===== config.mk =====
export PLATFORM = ihp-sg13g2
export DESIGN_NAME = tdm_demux
export DESIGN_NICKNAME = d
export VERILOG_FILES = /design/src/rtl/tdm_demux_pkg.sv /design/src/rtl/tdm_demux_slot_counter.sv /design/src/rtl/tdm_demux.sv
export SDC_FILE = /design/constraint.sdc
export NUM_CORES = 1
export LEC_CHECK = 0
export BUFFER_PORTS_ARGS = -buffer_cell sg13g2_buf_2
export CELL_PAD_IN_SITES_DETAIL_PLACEMENT = 1
export CELL_PAD_IN_SITES_GLOBAL_PLACEMENT = 1
export CORE_MARGIN = 22
export CORE_UTILIZATION = 47
export CTS_BUF_LIST = sg13g2_buf_4
export DETAILED_ROUTE_END_ITERATION = 6
export GPL_ROUTABILITY_DRIVEN = 1
export GPL_TIMING_DRIVEN = 0
export HOLD_SLACK_MARGIN = 0.12
export PLACE_DENSITY = 0.94
export SLEW_MARGIN = 0
export SYNTH_ARGS = -nofsm -noshare
export SYNTH_HDL_FRONTEND = slang
export SYNTH_SLANG_ARGS = --single-unit

===== constraint.sdc =====
create_clock -name clk -period 1.3 [get_ports clk]
set_clock_uncertainty 0.1 [all_clocks]
set_input_delay 0.13 -clock clk [delete_from_list [all_inputs] [get_ports clk]]
set_output_delay 0.13 -clock clk [all_outputs]
set_load 0.02 [all_outputs]

===== src/rtl/tdm_demux_pkg.sv =====
// Shared definitions for the TDM demultiplexer.
// Holds the frame-tracking state encodings (as text macros and as a typed
// enum built from them) and the default sample width / channel count.
`ifndef TDM_DEMUX_DEFS
`define TDM_DEMUX_DEFS
`define TDM_HUNT  1'b0
`define TDM_RUN   1'b1
`define TDM_DEF_W 8
`define TDM_DEF_N 4
`endif

package tdm_demux_pkg;

    typedef enum logic {
        ST_HUNT = `TDM_HUNT,
        ST_RUN  = `TDM_RUN
    } state_t;

    localparam int DEF_W  = `TDM_DEF_W;
    localparam int DEF_N  = `TDM_DEF_N;
    localparam int DEF_CW = 2;

endpackage


===== src/rtl/tdm_demux_slot_counter.sv =====
// Modulo-N slot counter for the TDM demultiplexer.
// Ports:
//   clk, rst  - clock, synchronous active-high reset
//   i_clr     - force the count to 0
//   i_load1   - load 1 (slot 0 was just accepted)
//   i_inc     - advance by one, wrapping N-1 -> 0
//   o_ch      - registered slot index expected next
//   o_wrap    - o_ch currently points at the last slot (N-1)
module slot_counter
    import tdm_demux_pkg::*;
#(
    parameter int N  = DEF_N,
    parameter int CW = DEF_CW
) (
    input  logic          clk,
    input  logic          rst,
    input  logic          i_clr,
    input  logic          i_load1,
    input  logic          i_inc,
    output logic [CW-1:0] o_ch,
    output logic          o_wrap
);

    logic [CW-1:0] r_ch;
    logic          w_last;

    assign w_last = (r_ch == CW'(N - 1));

    // clr and load1 are never requested together by the parent; clr wins.
    always_ff @(posedge clk) begin
        if (rst) begin
            r_ch <= '0;
        end else if (i_clr) begin
            r_ch <= '0;
        end else if (i_load1) begin
            r_ch <= CW'(1);
        end else if (i_inc) begin
            r_ch <= w_last ? '0 : r_ch + CW'(1);
        end
    end

    assign o_ch   = r_ch;
    assign o_wrap = w_last;

endmodule


===== src/rtl/tdm_demux.sv =====
// TDM demultiplexer: receives a slot-ordered sample stream for N channels,
// tracks slot position from the start-of-frame flag, assembles each frame
// in a shadow bank and publishes completed frames atomically.
// Ports:
//   clk, rst     - clock, synchronous active-high reset
//   din          - input sample (W bits)
//   din_valid    - din carries a sample this cycle
//   sof          - marks the slot-0 sample (qualified by din_valid)
//   dout         - last complete frame, channel k at [k*W +: W]
//   frame_valid  - one-cycle strobe, dout just updated
//   ch           - slot index expected for the next accepted sample
//   err          - one-cycle pulse on early or missing sof
module tdm_demux
    import tdm_demux_pkg::*;
#(
    parameter int W  = DEF_W,
    parameter int N  = DEF_N,
    parameter int CW = DEF_CW
) (
    input  logic           clk,
    input  logic           rst,
    input  logic [W-1:0]   din,
    input  logic           din_valid,
    input  logic           sof,
    output logic [N*W-1:0] dout,
    output logic           frame_valid,
    output logic [CW-1:0]  ch,
    output logic           err
);

    state_t         r_state;
    logic [N*W-1:0] r_shadow;
    logic [N*W-1:0] r_dout;
    logic           r_frame_valid;
    logic           r_err;

    logic [CW-1:0]  w_ch;
    logic           w_wrap;
    logic           w_in_run;
    logic           w_ch_zero;
    logic           w_start;
    logic           w_data;
    logic           w_miss;
    logic           w_early;
    logic           w_done;
    logic           w_write;
    logic [CW-1:0]  w_wr_idx;
    logic [N*W-1:0] w_bank;

    assign w_in_run  = (r_state == ST_RUN);
    assign w_ch_zero = (w_ch == '0);

    // Any accepted sof (re)starts a frame at slot 0, in either state.
    // An early sof additionally flags an error but resyncs immediately.
    assign w_start   = din_valid & sof;
    assign w_early   = w_start & w_in_run & ~w_ch_zero;
    assign w_data    = din_valid & ~sof & w_in_run & ~w_ch_zero;
    assign w_miss    = din_valid & ~sof & w_in_run & w_ch_zero;
    assign w_done    = w_data & w_wrap;
    assign w_write   = w_start | w_data;
    assign w_wr_idx  = sof ? '0 : w_ch;

    // Shadow bank with the incoming sample merged in, so a completing frame
    // can be copied to dout in the same edge that accepts its last sample.
    always_comb begin
        w_bank = r_shadow;
        w_bank[int'(w_wr_idx) * W +: W] = din;
    end

    slot_counter #(
        .N  (N),
        .CW (CW)
    ) u_slot_counter (
        .clk     (clk),
        .rst     (rst),
        .i_clr   (w_miss),
        .i_load1 (w_start),
        .i_inc   (w_data),
        .o_ch    (w_ch),
        .o_wrap  (w_wrap)
    );

    always_ff @(posedge clk) begin
        if (rst) begin
            r_state       <= ST_HUNT;
            r_shadow      <= '0;
            r_dout        <= '0;
            r_frame_valid <= 1'b0;
            r_err         <= 1'b0;
        end else begin
            r_frame_valid <= w_done;
            r_err         <= w_early | w_miss;
            if (w_write) begin
                r_shadow <= w_bank;
            end
            if (w_done) begin
                r_dout <= w_bank;
            end
            case (r_state)
                ST_HUNT: if (w_start) r_state <= ST_RUN;
                ST_RUN:  if (w_miss)  r_state <= ST_HUNT;
                default:              r_state <= ST_HUNT;
            endcase
        end
    end

    assign dout        = r_dout;
    assign frame_valid = r_frame_valid;
    assign ch          = w_ch;
    assign err         = r_err;

endmodule


== Word-level counts from Yosys, hierarchy flattened ==
Index checks and enable logic that the tools add are counted.
Word-level totals
  register bits after elaboration: 69
  logic and storage cells: 37
  output and inout bits: 36
Cells by class
  equality and inequality tests: 1
  shifts and indexed selects: 2
  bitwise logic cells: 13
  add/subtract/negate cells: 2
  muxes and demuxes: 8
  reduce and logical (&&, ||, !) cells: 4
Operator list (count)
  $neg 5->33: 1
  $shift 8x33->32 const A: 1
  $shiftx 8x33->32: 1
  $bwmux 32: 1
  $and 1x1->1: 8
  $mux 1: 4
  $mux 2: 2
  $not 1->1: 3
  $reduce_or 3->1: 1
  $add 2x1->2 const B: 1
  $eq 2x2->1 const B: 1
  $logic_not 2->1: 1
  $or 1x1->1: 2
  $pmux 1 s2: 1
  $reduce_bool 2->1: 1
  $reduce_or 2->1: 1

== Depth between registers and ports, before layout ==
Gate-level depths: netlist of the first run.
  word-level depth: 6
  gate-level depth with buffers: 6
  mapped depth without buffers: 3

== Hierarchy ==
From an unflattened synthesis of the first run, not the netlist that was laid out.
Unflattened totals
  cell total of the unflattened synthesis: 346
  area, all modules: 5965.7 µm²
Modules (own cells, without submodules)
  tdm_demux: times used 1, cells each 336, area each 5775.2 µm²
  slot_counter: times used 1, cells each 10, area each 190.5 µm²

== Worst setup path before layout of the first run ==
Ideal clock, no wire load.
  kind: reg2reg
  from: reg u_slot_counter.r_ch[0] (netlist: u_slot_counter.o_ch[0])
  to: reg r_dout[20] (netlist: dout[20])
  required time: 1078 ps
  path slack: 82 ps
  period minus slack after synthesis: 1218 ps
  arrival: 997 ps
  buffers on the path: 3
  stages on the path, launching flop included: 7
  path through: dfrbpq_1 > and2_1 > buf_2 > nor2b_1 > buf_2 > buf_4 > mux2_1
Between the ends
  longest elaborated chain between the ends: 4
  elaborated cells on any way between the ends: 10
  classes of those cells: 1 x add/sub; 1 x eq/ne; 2 x shift; 2 x mux; 3 x bitwise; 1 x reduce/logical
Ends and longest elaborated chain
  start: declaration: line tdm_demux_slot_counter.sv:24  | logic [CW-1:0] r_ch;
  start signal: assignment: line tdm_demux_slot_counter.sv:38  | r_ch <= w_last ? '0 : r_ch + CW'(1);
  $mux 2 / $logic_not 2->1 (equally long branches): line tdm_demux.sv:61, tdm_demux.sv:51
  $neg 5->33 / $not 1->1 (equally long branches): line tdm_demux.sv:67, tdm_demux.sv:57
  $shiftx 8x33->32 (tied with other cells): line tdm_demux.sv:67  | w_bank[int'(w_wr_idx) * W +: W] = din;
  $bwmux 32 / $and 1x1->1 (equally long branches): line tdm_demux.sv:67, tdm_demux.sv:59
  end signal: assignment: line tdm_demux.sv:97  | r_dout <= w_bank;
  end: declaration: line tdm_demux.sv:33  | logic [N*W-1:0] r_dout;
Parallel ways exist; a longest one is shown, timed or not.
A chain may end at the register's enable or synchronous reset.

== Final worst setup path of the first run ==
  from: reg r_state
  to: reg r_shadow[18]
Between the ends
  longest elaborated chain between the ends: 3
Ends and longest elaborated chain
  start: declaration: line tdm_demux.sv:31  | state_t r_state;
  start signal: assignment: line tdm_demux.sv:85  | r_state <= ST_HUNT;
  start signal: assignment: line tdm_demux.sv:100  | ST_HUNT: if (w_start) r_state <= ST_RUN;
  start signal: assignment: line tdm_demux.sv:101  | ST_RUN: if (w_miss) r_state <= ST_HUNT;
  $and 1x1->1 (2 in series): line tdm_demux.sv:57  | assign w_data = din_valid & ~sof & w_in_run & ~w_ch_zero;
  $or 1x1->1: line tdm_demux.sv:60  | assign w_write = w_start | w_data;
  end signal: assignment: line tdm_demux.sv:94  | r_shadow <= w_bank;
  end: declaration: line tdm_demux.sv:32  | logic [N*W-1:0] r_shadow;
No other way between the ends.

==> metrics.txt, run 1 <==
initial DRC count=142; max-fanout violation count=1; total CTS buffers=17; clk sink count=61; Min Hold Slack=161 ps; Required @ worst endpoint=around 1400 ps; post-place instance area=around 0.0060 mm²; initial antenna violation count=0; final worst path period need=1330 ps; Post-Syn Area=0.00509 mm²; Max FO, Critical Path=8; DRC Markers=0; hpwl dp=7980 µm; Nets=~420; IO Pins=48; Yosys reg bits=61; Final ANT Viol Nets=0; Worst Max-Slew Pin Slew=219 ps; worst vdd ir=around 3.7 mV; library cells used by synthesis=20; Max Freq=about 750 MHz; HP Class=in2reg; status=finished with violations; vias in the first global route=2385; CP Launch Type=flop; num rows=27; tapcell count=0; total die area=~0.022 mm²; DP Worst Slack=-333 ps; Seq/Total Area, Yosys=0.587; cell leakage power=between 0.2 and 0.25 µW; share of layout cells above drive strength 1=0.201; Routed wire per std cell=approximately 28 µm; total length of routed Metal4 wires=a little under 300 µm; first-pass GRT wire length=between 15000 and 20000 µm; routed via count=2263; Synthesis Warnings=1; Pwr Density=about 540 mW/mm²; final wirelength=11800 µm; Max-Cap Viols=0; routed wl Metal3=between 4000 and 5000 µm; die span in y=148 µm; WS Path Type=reg2reg; Placed Instances=370; max-slew violations=0; fin area=0.00676 mm²; largest family of logic cells by synthesized area=simple AND/OR/NAND/NOR gates; Finished Layout Cells=just over 400; # setup viols final=8; Synth Area per Inst=20.4 µm²; Port Buffers=46; Metal2 Wirelength=6640 µm; multiplexer share of the synthesized area=0.143; Tot GR Track Use=0.0734; crit path DAT=1390 ps; DR pass1 iterations=4; Slew HR=0.913; Congestion Overflow GR=0; Final WS setup=-33.0 ps; pin count of the biggest net entering global routing=17; clock tree root buffer cell=buf_4; XOR/XNOR share of the synthesized area=0.00285; clk slew on worst S/H paths=40 ps; Hold Fails Final Rpt=0; CP endpoint kind=flop; initial core utilization=0.481; Final period util=1.03; violated checks=fanout limit, setup timing; simple-gate portion of the synthesized area=0.185; clk buf depth=2; Die Span X=148 µm; GPL Wtd Cong=0.516; area delta synth->final=32.7%; Core ar.=between 0.01 and 0.015 mm²; CTS tree=built; Mapped Cells=250; post-synthesis compound-gate area fraction=0.0417; antenna diode count=0; clock insertion delay at the later pin of the skew report=280 ps; via density per instance=5.48; Max H-tree Level=4
==> worst max-delay path, stage by stage, from the launching register on <==
cell and delay, ps:
dfrbpq_1 230, nand3b_1 170, buf_4 130, buf_1 140
nor3_2 150, buf_8 120, mux2_1 170
==> repair_timing <==
item	4_1_cts	5_1_grt
hold endpoints to repair	40	1
pin swaps	1	1
hold buffers	16	1
gates cloned	0	0
setup buffers	4	2
setup endpoints to repair	40	32
gates resized for setup	15	7
==> registers in the layout, indices dropped and copies added (netlist names) <==
register and cells:
dout 32, r_shadow 24, u_slot_counter.o_ch 2, err 1
frame_valid 1, r_state 1
==> cell families after synthesis <==
| kind of cell | after synthesis |
|---|---|
| muxes | 40 |
| DFF | 61 |
| buffers and inverters | 21 |
| AOI/OAI and AO/OA | 23 |
| and+or+nand+nor | 103 |
| other | 1 |
| xor gates and xnor gates | 1 |
==> power breakdown <==
part	internal [µW]	switching [µW]
Clock	481	445
Sequential	2550	6.70
Combinational	73.0	99.4
==> layout by cell type, fill, tap and decap left out <==
cell type      instances
and2_1                 2
dfrbpq_2               2
a21o_1                 1
mux2_1                40
or2_1                  1
dfrbpq_1              59
dlygate4sd3_1         17
buf_2                 51
buf_8                  9
nor2b_2                1
xnor2_1                1
tiehi                 61
nand3b_1              10
a21oi_1               12
nand2_1               19
nand2b_1               9
nor2b_1               59
nor3_2                 2
buf_1                 23
o21ai_1               10
inv_1                  6
buf_4                 18
==> layout make-up <==
type	instances	area, µm²
multi-input combinational	167	1910
inverter	3	16.3
buffer	18	209
clock inverter	3	16.3
tie	61	443
sequential	61	2990
fill	673	3830
clock buffer	17	247
timing repair buffer	83	925
==> path summary, 6_finish.rpt <==
| path | cells past startpoint | start | to | slack [ps] |
|---|---|---|---|---|
| setup / recovery | 6 | r_state | r_shadow[18] | -30 |
| hold / removal | 4 | rst | dout[27] | 160 |
| setup reg to reg | 6 | r_state | r_shadow[18] | -30 |
| hold reg to reg | 2 | dout[27] | dout[27] | 200 |
==> synth_stat cells <==
cell type / instances / area, µm²
buf_4: 2 / 29.0
a21oi_1: 12 / 109
buf_8: 2 / 47.2
or2_1: 1 / 9.07
tiehi: 1 / 7.26
nor3_1: 1 / 9.07
buf_1: 11 / 79.8
nor3_2: 1 / 16.3
mux2_1: 40 / 726
nand3b_1: 10 / 127
xnor2_1: 1 / 14.5
nand2b_1: 9 / 81.6
and2_1: 2 / 18.1
o21ai_1: 10 / 90.7
nand2_1: 19 / 138
nor2b_1: 60 / 544
dfrbpq_1: 61 / 2990
buf_2: 3 / 27.2
a21o_1: 1 / 12.7
inv_1: 3 / 16.3
==> per-layer routing <==
| layer | vias up | track usage | share of wire |
|---|---|---|---|
| Metal1 | 1136 | - | - |
| Metal3 | 56 | 0.107 | 0.41 |
| Metal4 | 2 | 0.00128 | 0.025 |
| Metal2 | 1069 | 0.197 | 0.56 |
| Metal5 | - | 0 | 0.00068 |
==> stage by stage <==
step / power [µW] / setup TNS (ps) / util
after global routing: 3770 / -604 / 0.638
final: 3660 / -150 / 0.638
after global placement: 2700 / 0 / 0.562
after CTS: 3670 / 0 / 0.631
after detailed placement: 2720 / -9120 / 0.571
after floorplan: 2670 / 0 / -
(Power assumes the default switching activity.)
==> run 2: changes to the inputs <==
GPL_ROUTABILITY_DRIVEN = 0   (was 1)
PLACE_DENSITY = default   (was 0.94)
PLACE_DENSITY_LB_ADDON = 0.05   (was default)
==> run 2 against run 1 <==
  * The flow finishes with violations (fanout limit)
  * First-iteration DRC count shrank 42%
  * Fmax grew 7.3%
  * Clock power shrank 0.8%
  * Critical path type is now in2reg
==> metrics.txt, run 2 (same netlist as run 1, synthesis figures left out) <==
Max Freq=805 MHz; Hold Fails Final Rpt=0; Port Buffers=46; worst-case reg-to-reg path depth=8; r2r setup slk=60 ps; first-pass GRT wire length=~16000 µm; Crit. Startpoint=sof; HP Class=in2reg; max-fanout violation count=1; total die area=0.0219 mm²; CTS tree=built; violated checks=fanout limit; Congestion Overflow GR=0; Metal2 GRT Util=0.174; Final WS setup=57.6 ps; Min Hold Slack=125 ps; final wirelength=10000 µm; final worst path period need=1240 ps; WS Path Type=in2reg; crit path DAT=1310 ps; Final period util=0.956; layout filler cell count=672; most frequent cells in the layout=61 x tiehi, 59 x nor2b_1, 59 x dfrbpq_1; max reg flops=32; vias in the first global route=2334; Slew HR=0.922; cell leakage power=0.244 µW; Die Span X=148 µm; worst r2r src=u_slot_counter.o_ch[0]; busiest grt layer=Metal2; setup_tns=0 ps; IO Pins=48; clk buf depth=2; fin area=0.00667 mm²; worst vdd ir=roughly 4.5 mV; total CTS buffers=17; pin count of the biggest net entering global routing=17; global-route Metal3 utilization=0.106; worst r2r dst=dout[21]; Routed wire per std cell=~25 µm; Final Core Density=0.630; initial DRC count=82; tapcell count=0; Nets=between 400 and 500; Final ANT Viol Nets=0; clock insertion delay at the later pin of the skew report=between 200 and 300 ps; RSZ-0062 raised after global routing=no; # setup viols final=0; Metal4 usage=0; Core ar.=0.0106 mm²; Max H-tree Level=4; max-slew violations=0; Max-Cap Viols=0; Max FO, Critical Path=8; Tot GR Track Use=0.0679; area delta synth->final=31.0%; clk slew on worst S/H paths=40 ps; most common cell after layout, fill and taps aside=tiehi; CP endpoint kind=flop; antenna diode count=0; clk sink count=61; DR pass1 iterations=4; post-place instance area=~0.0060 mm²; initial core utilization=0.481; hpwl dp=7480 µm; Pwr Density=545 mW/mm²; initial antenna violation count=0; share of layout cells above drive strength 1=0.196; routed via count=2064; Worst Max-Slew Pin Slew=between 150 and 200 ps; status=finished with violations; Setup crit end=dout[21]; die span in y=148 µm; DP Worst Slack=-316 ps; Required @ worst endpoint=roughly 1400 ps; DRC Markers=0; via density per instance=a little over 5; num rows=27; clock tree root buffer cell=buf_4; CP Launch Type=input pin
## run 2: cell types whose count changed in the layout (fill, tap and decap cells not counted), sizes merged
cell and change:
buf -1, dlygate4sd3 -3
## run 2: critical path: stages
cell	delay (ps)
dlygate4sd3_1	360
buf_2	100
nand3b_1	190
nor2b_2	90
buf_8	100
buf_4	100
buf_8	80
mux2_1	160
## run 2: worst min path at each step
stage,from,end,cells past startpoint
global route,din_valid,r_shadow[3],4
global placement,r_shadow[0],r_shadow[0],2
detailed placement,r_shadow[2],r_shadow[2],2
CTS,rst,dout[30],4
finish,din_valid,r_shadow[3],4
floorplan,din_valid,err,2
## run 2: per-stage QoR
stage	cells	power, µW
floorplan	310	2670
global placement	356	2710
detailed placement	370	2720
CTS	410	3660
global route	409	3760
finish	409	3640
## run 2: where the power goes
group | switching, µW | total [µW] | internal (µW)
Sequential | 5.03 | 2560 | 2550
Clock | 438 | 919 | 481
Combinational | 87.9 | 157 | 68.9
Total | 531 | 3640 | 3100
## run 2: layout make-up
class / count / area [µm²] / share of cell area
tie: 61 / 443 / 0.0664
buffer: 17 / 192 / 0.0288
sequential: 61 / 2990 / 0.449
timing repair buffer: 80 / 864 / 0.129
clock inverter: 3 / 16.3 / 0.00245
clock buffer: 17 / 247 / 0.0370
inverter: 3 / 16.3 / 0.00245
multi-input combinational: 167 / 1900 / 0.285
## run 2: routing by layer
metal   wire length (µm)  vias to the layer above
Metal1                 -                     1132
Metal2              5400                      908
Metal3              4520                       24
Metal4               104                        0
Metal5                 0                        -
## run 2: repair_timing
item                       CTS  global route
hold buffers                15             0
cloned                       0             0
hold endpoints to repair    38             0
setup endpoints to repair   36            30
pin swaps                    1             0
resized for setup           11             6
setup buffers                5             1
==> run 3: changes to the inputs <==
SETUP_SLACK_MARGIN = 0.15   (was default)
clock period = 1.4 ns   (was 1.3 ns; I/O delays follow)
==> run 3 against run 2 <==
  * The run still ends with fanout limit unresolved
  * Non-clock buffer count up 7
  * Worst setup slack better by 130 ps
  * Cell count up 1.7%
  * Total power down 7.0%
  * Die area unchanged
  * Sequential power down 7%
  * Critical endpoint is now dout[0]
  * Combinational power down 6%
==> metrics.txt, run 3 (same netlist as run 1, synthesis figures left out) <==
status=finished with violations; violated checks=fanout limit; Crit. Startpoint=u_slot_counter.o_ch[1]; CP endpoint kind=flop; Placed Instances=370; initial core utilization=0.481; worst r2r dst=dout[0]; Port Buffers=46; Max Freq=roughly 800 MHz; max-fanout violation count=1; IO Pins=48; CP Launch Type=flop; Core ar.=0.0106 mm²; post-place instance area=0.00605 mm²; worst vdd ir=4.72 mV; clk slew on worst S/H paths=40 ps; Final ANT Viol Nets=0; DR pass1 iterations=4; Final Core Density=0.646; clock insertion delay at the later pin of the skew report=280 ps; Max FO, Critical Path=4; routed wl Metal3=4610 µm; most frequent cells in the layout=61 x tiehi, 59 x nor2b_1, 58 x dfrbpq_1; worst r2r src=u_slot_counter.o_ch[1]; HP Class=in2reg; clk sink count=slightly above 60; Routed wire per std cell=24.7 µm; Metal2 Wirelength=5570 µm; Slew HR=0.925; Worst Max-Slew Pin Slew=187 ps; total length of routed Metal4 wires=between 100 and 150 µm; Finished Layout Cells=416; max-slew violations=0; CTS tree=built; pin count of the biggest net entering global routing=17; # setup viols final=0; clock tree root buffer cell=buf_4; most common cell after layout, fill and taps aside=tiehi; vias in the first global route=2329; delay-heaviest family, CP=buffers and inverters; die span in y=148 µm; Die Span X=approximately 150 µm; fin area=0.00683 mm²; Pwr Density=495 mW/mm²; DRC Markers=0; total die area=0.0219 mm²; worst-case reg-to-reg path depth=9; Worst path max stage delay=about 190 ps; final worst path period need=1220 ps; hpwl dp=7480 µm; Hold Fails Final Rpt=0; Final period util=0.868; Buf/Inv on CP=6; via density per instance=5.01; first-pass GRT wire length=15900 µm; Max H-tree Level=4; clk buf depth=2; cell leakage power=roughly 0.24 µW; routed via count=2084; slowest cell on the critical path=dfrbpq_2; tapcell count=0; initial DRC count=59; RSZ-0062 raised after global routing=yes; r2r setup slk=180 ps; Max-Cap Viols=0; max reg flops=32; Critical Path Stages=9; crit path DAT=1280 ps; num rows=27; antenna diode count=0; total CTS buffers=17; Setup crit end=dout[0]; Tot GR Track Use=0.0678; share of layout cells above drive strength 1=0.202; Congestion Overflow GR=0; Nets=427; final wirelength=approximately 10000 µm; WS Path Type=reg2reg; worst-path cell chain=and2_1 -> buf_2 -> buf_8 -> nor2b_2 -> buf_2 -> buf_8 -> buf_16 -> buf_1 -> mux2_1; area delta synth->final=34.2%; Required @ worst endpoint=1460 ps; initial antenna violation count=0
==> run 3: metrics by stage <==
step | total power (µW) | hold WS (ps) | setup TNS [ps] | setup slack [ps]
after global routing | 3490 | 149 | 0 | 143
after global placement | 2510 | 184 | 0 | 71.1
after floorplan | 2480 | 141 | 0 | 182
after detailed placement | 2520 | 187 | -4610 | -216
final | 3380 | 149 | 0 | 184
after CTS | 3400 | 138 | 0 | 101
==> run 3: area by class of cell <==
type                    count  area [µm²]
plain buffers              18         229
clock buffers              17         247
clock inverters             3        16.3
fillers                   665        3750
inverters                   3        16.3
multi-input cells         167        1900
flip-flops and latches     61        2990
tie cells                  61         443
repair buffers             86         989
==> run 3: power by group <==
part | internal, µW | switching (µW)
Sequential | 2370 | 5.13
Clock | 446 | 408
Combinational | 65.4 | 82.8
Total | 2880 | 495
==> run 3: how the worst min path moves through the flow <==
| stage | from | end | slack [ps] | cells after the start |
|---|---|---|---|---|
| after global routing | rst | dout[30] | 150 | 4 |
| final | rst | dout[30] | 150 | 4 |
| after detailed placement | r_shadow[2] | r_shadow[2] | 190 | 2 |
| after global placement | r_shadow[0] | r_shadow[0] | 180 | 2 |
| after floorplan | din_valid | err | 140 | 2 |
| after CTS | rst | dout[30] | 140 | 4 |
==> run 3: layer usage <==
| metal | share of wire | GRT usage | vias up |
|---|---|---|---|
| Metal1 | - | - | 1140 |
| Metal2 | 0.54 | 0.169 | 919 |
| Metal3 | 0.45 | 0.109 | 25 |
| Metal4 | 0.011 | 0 | 0 |
| Metal5 | 0 | 0 | - |
==> run 3: what timing repair did <==
| action | 4_1_cts | 5_1_grt |
|---|---|---|
| setup buffers | 6 | 5 |
| resized for setup | 14 | 9 |
| setup endpoints to repair | 40 | 27 |
| hold buffers | 15 | 0 |
| endpoints found under the hold margin | 38 | 0 |
| pin swaps | 1 | 2 |
==> run 3: worst reg2reg max path, delay by kind of cell (launching register included) <==
family / cells / stage delay (ps)
muxes: 1 / 160
DFF: 1 / 190
and+or+nand+nor: 2 / 180
buffers and inverters: 6 / 480
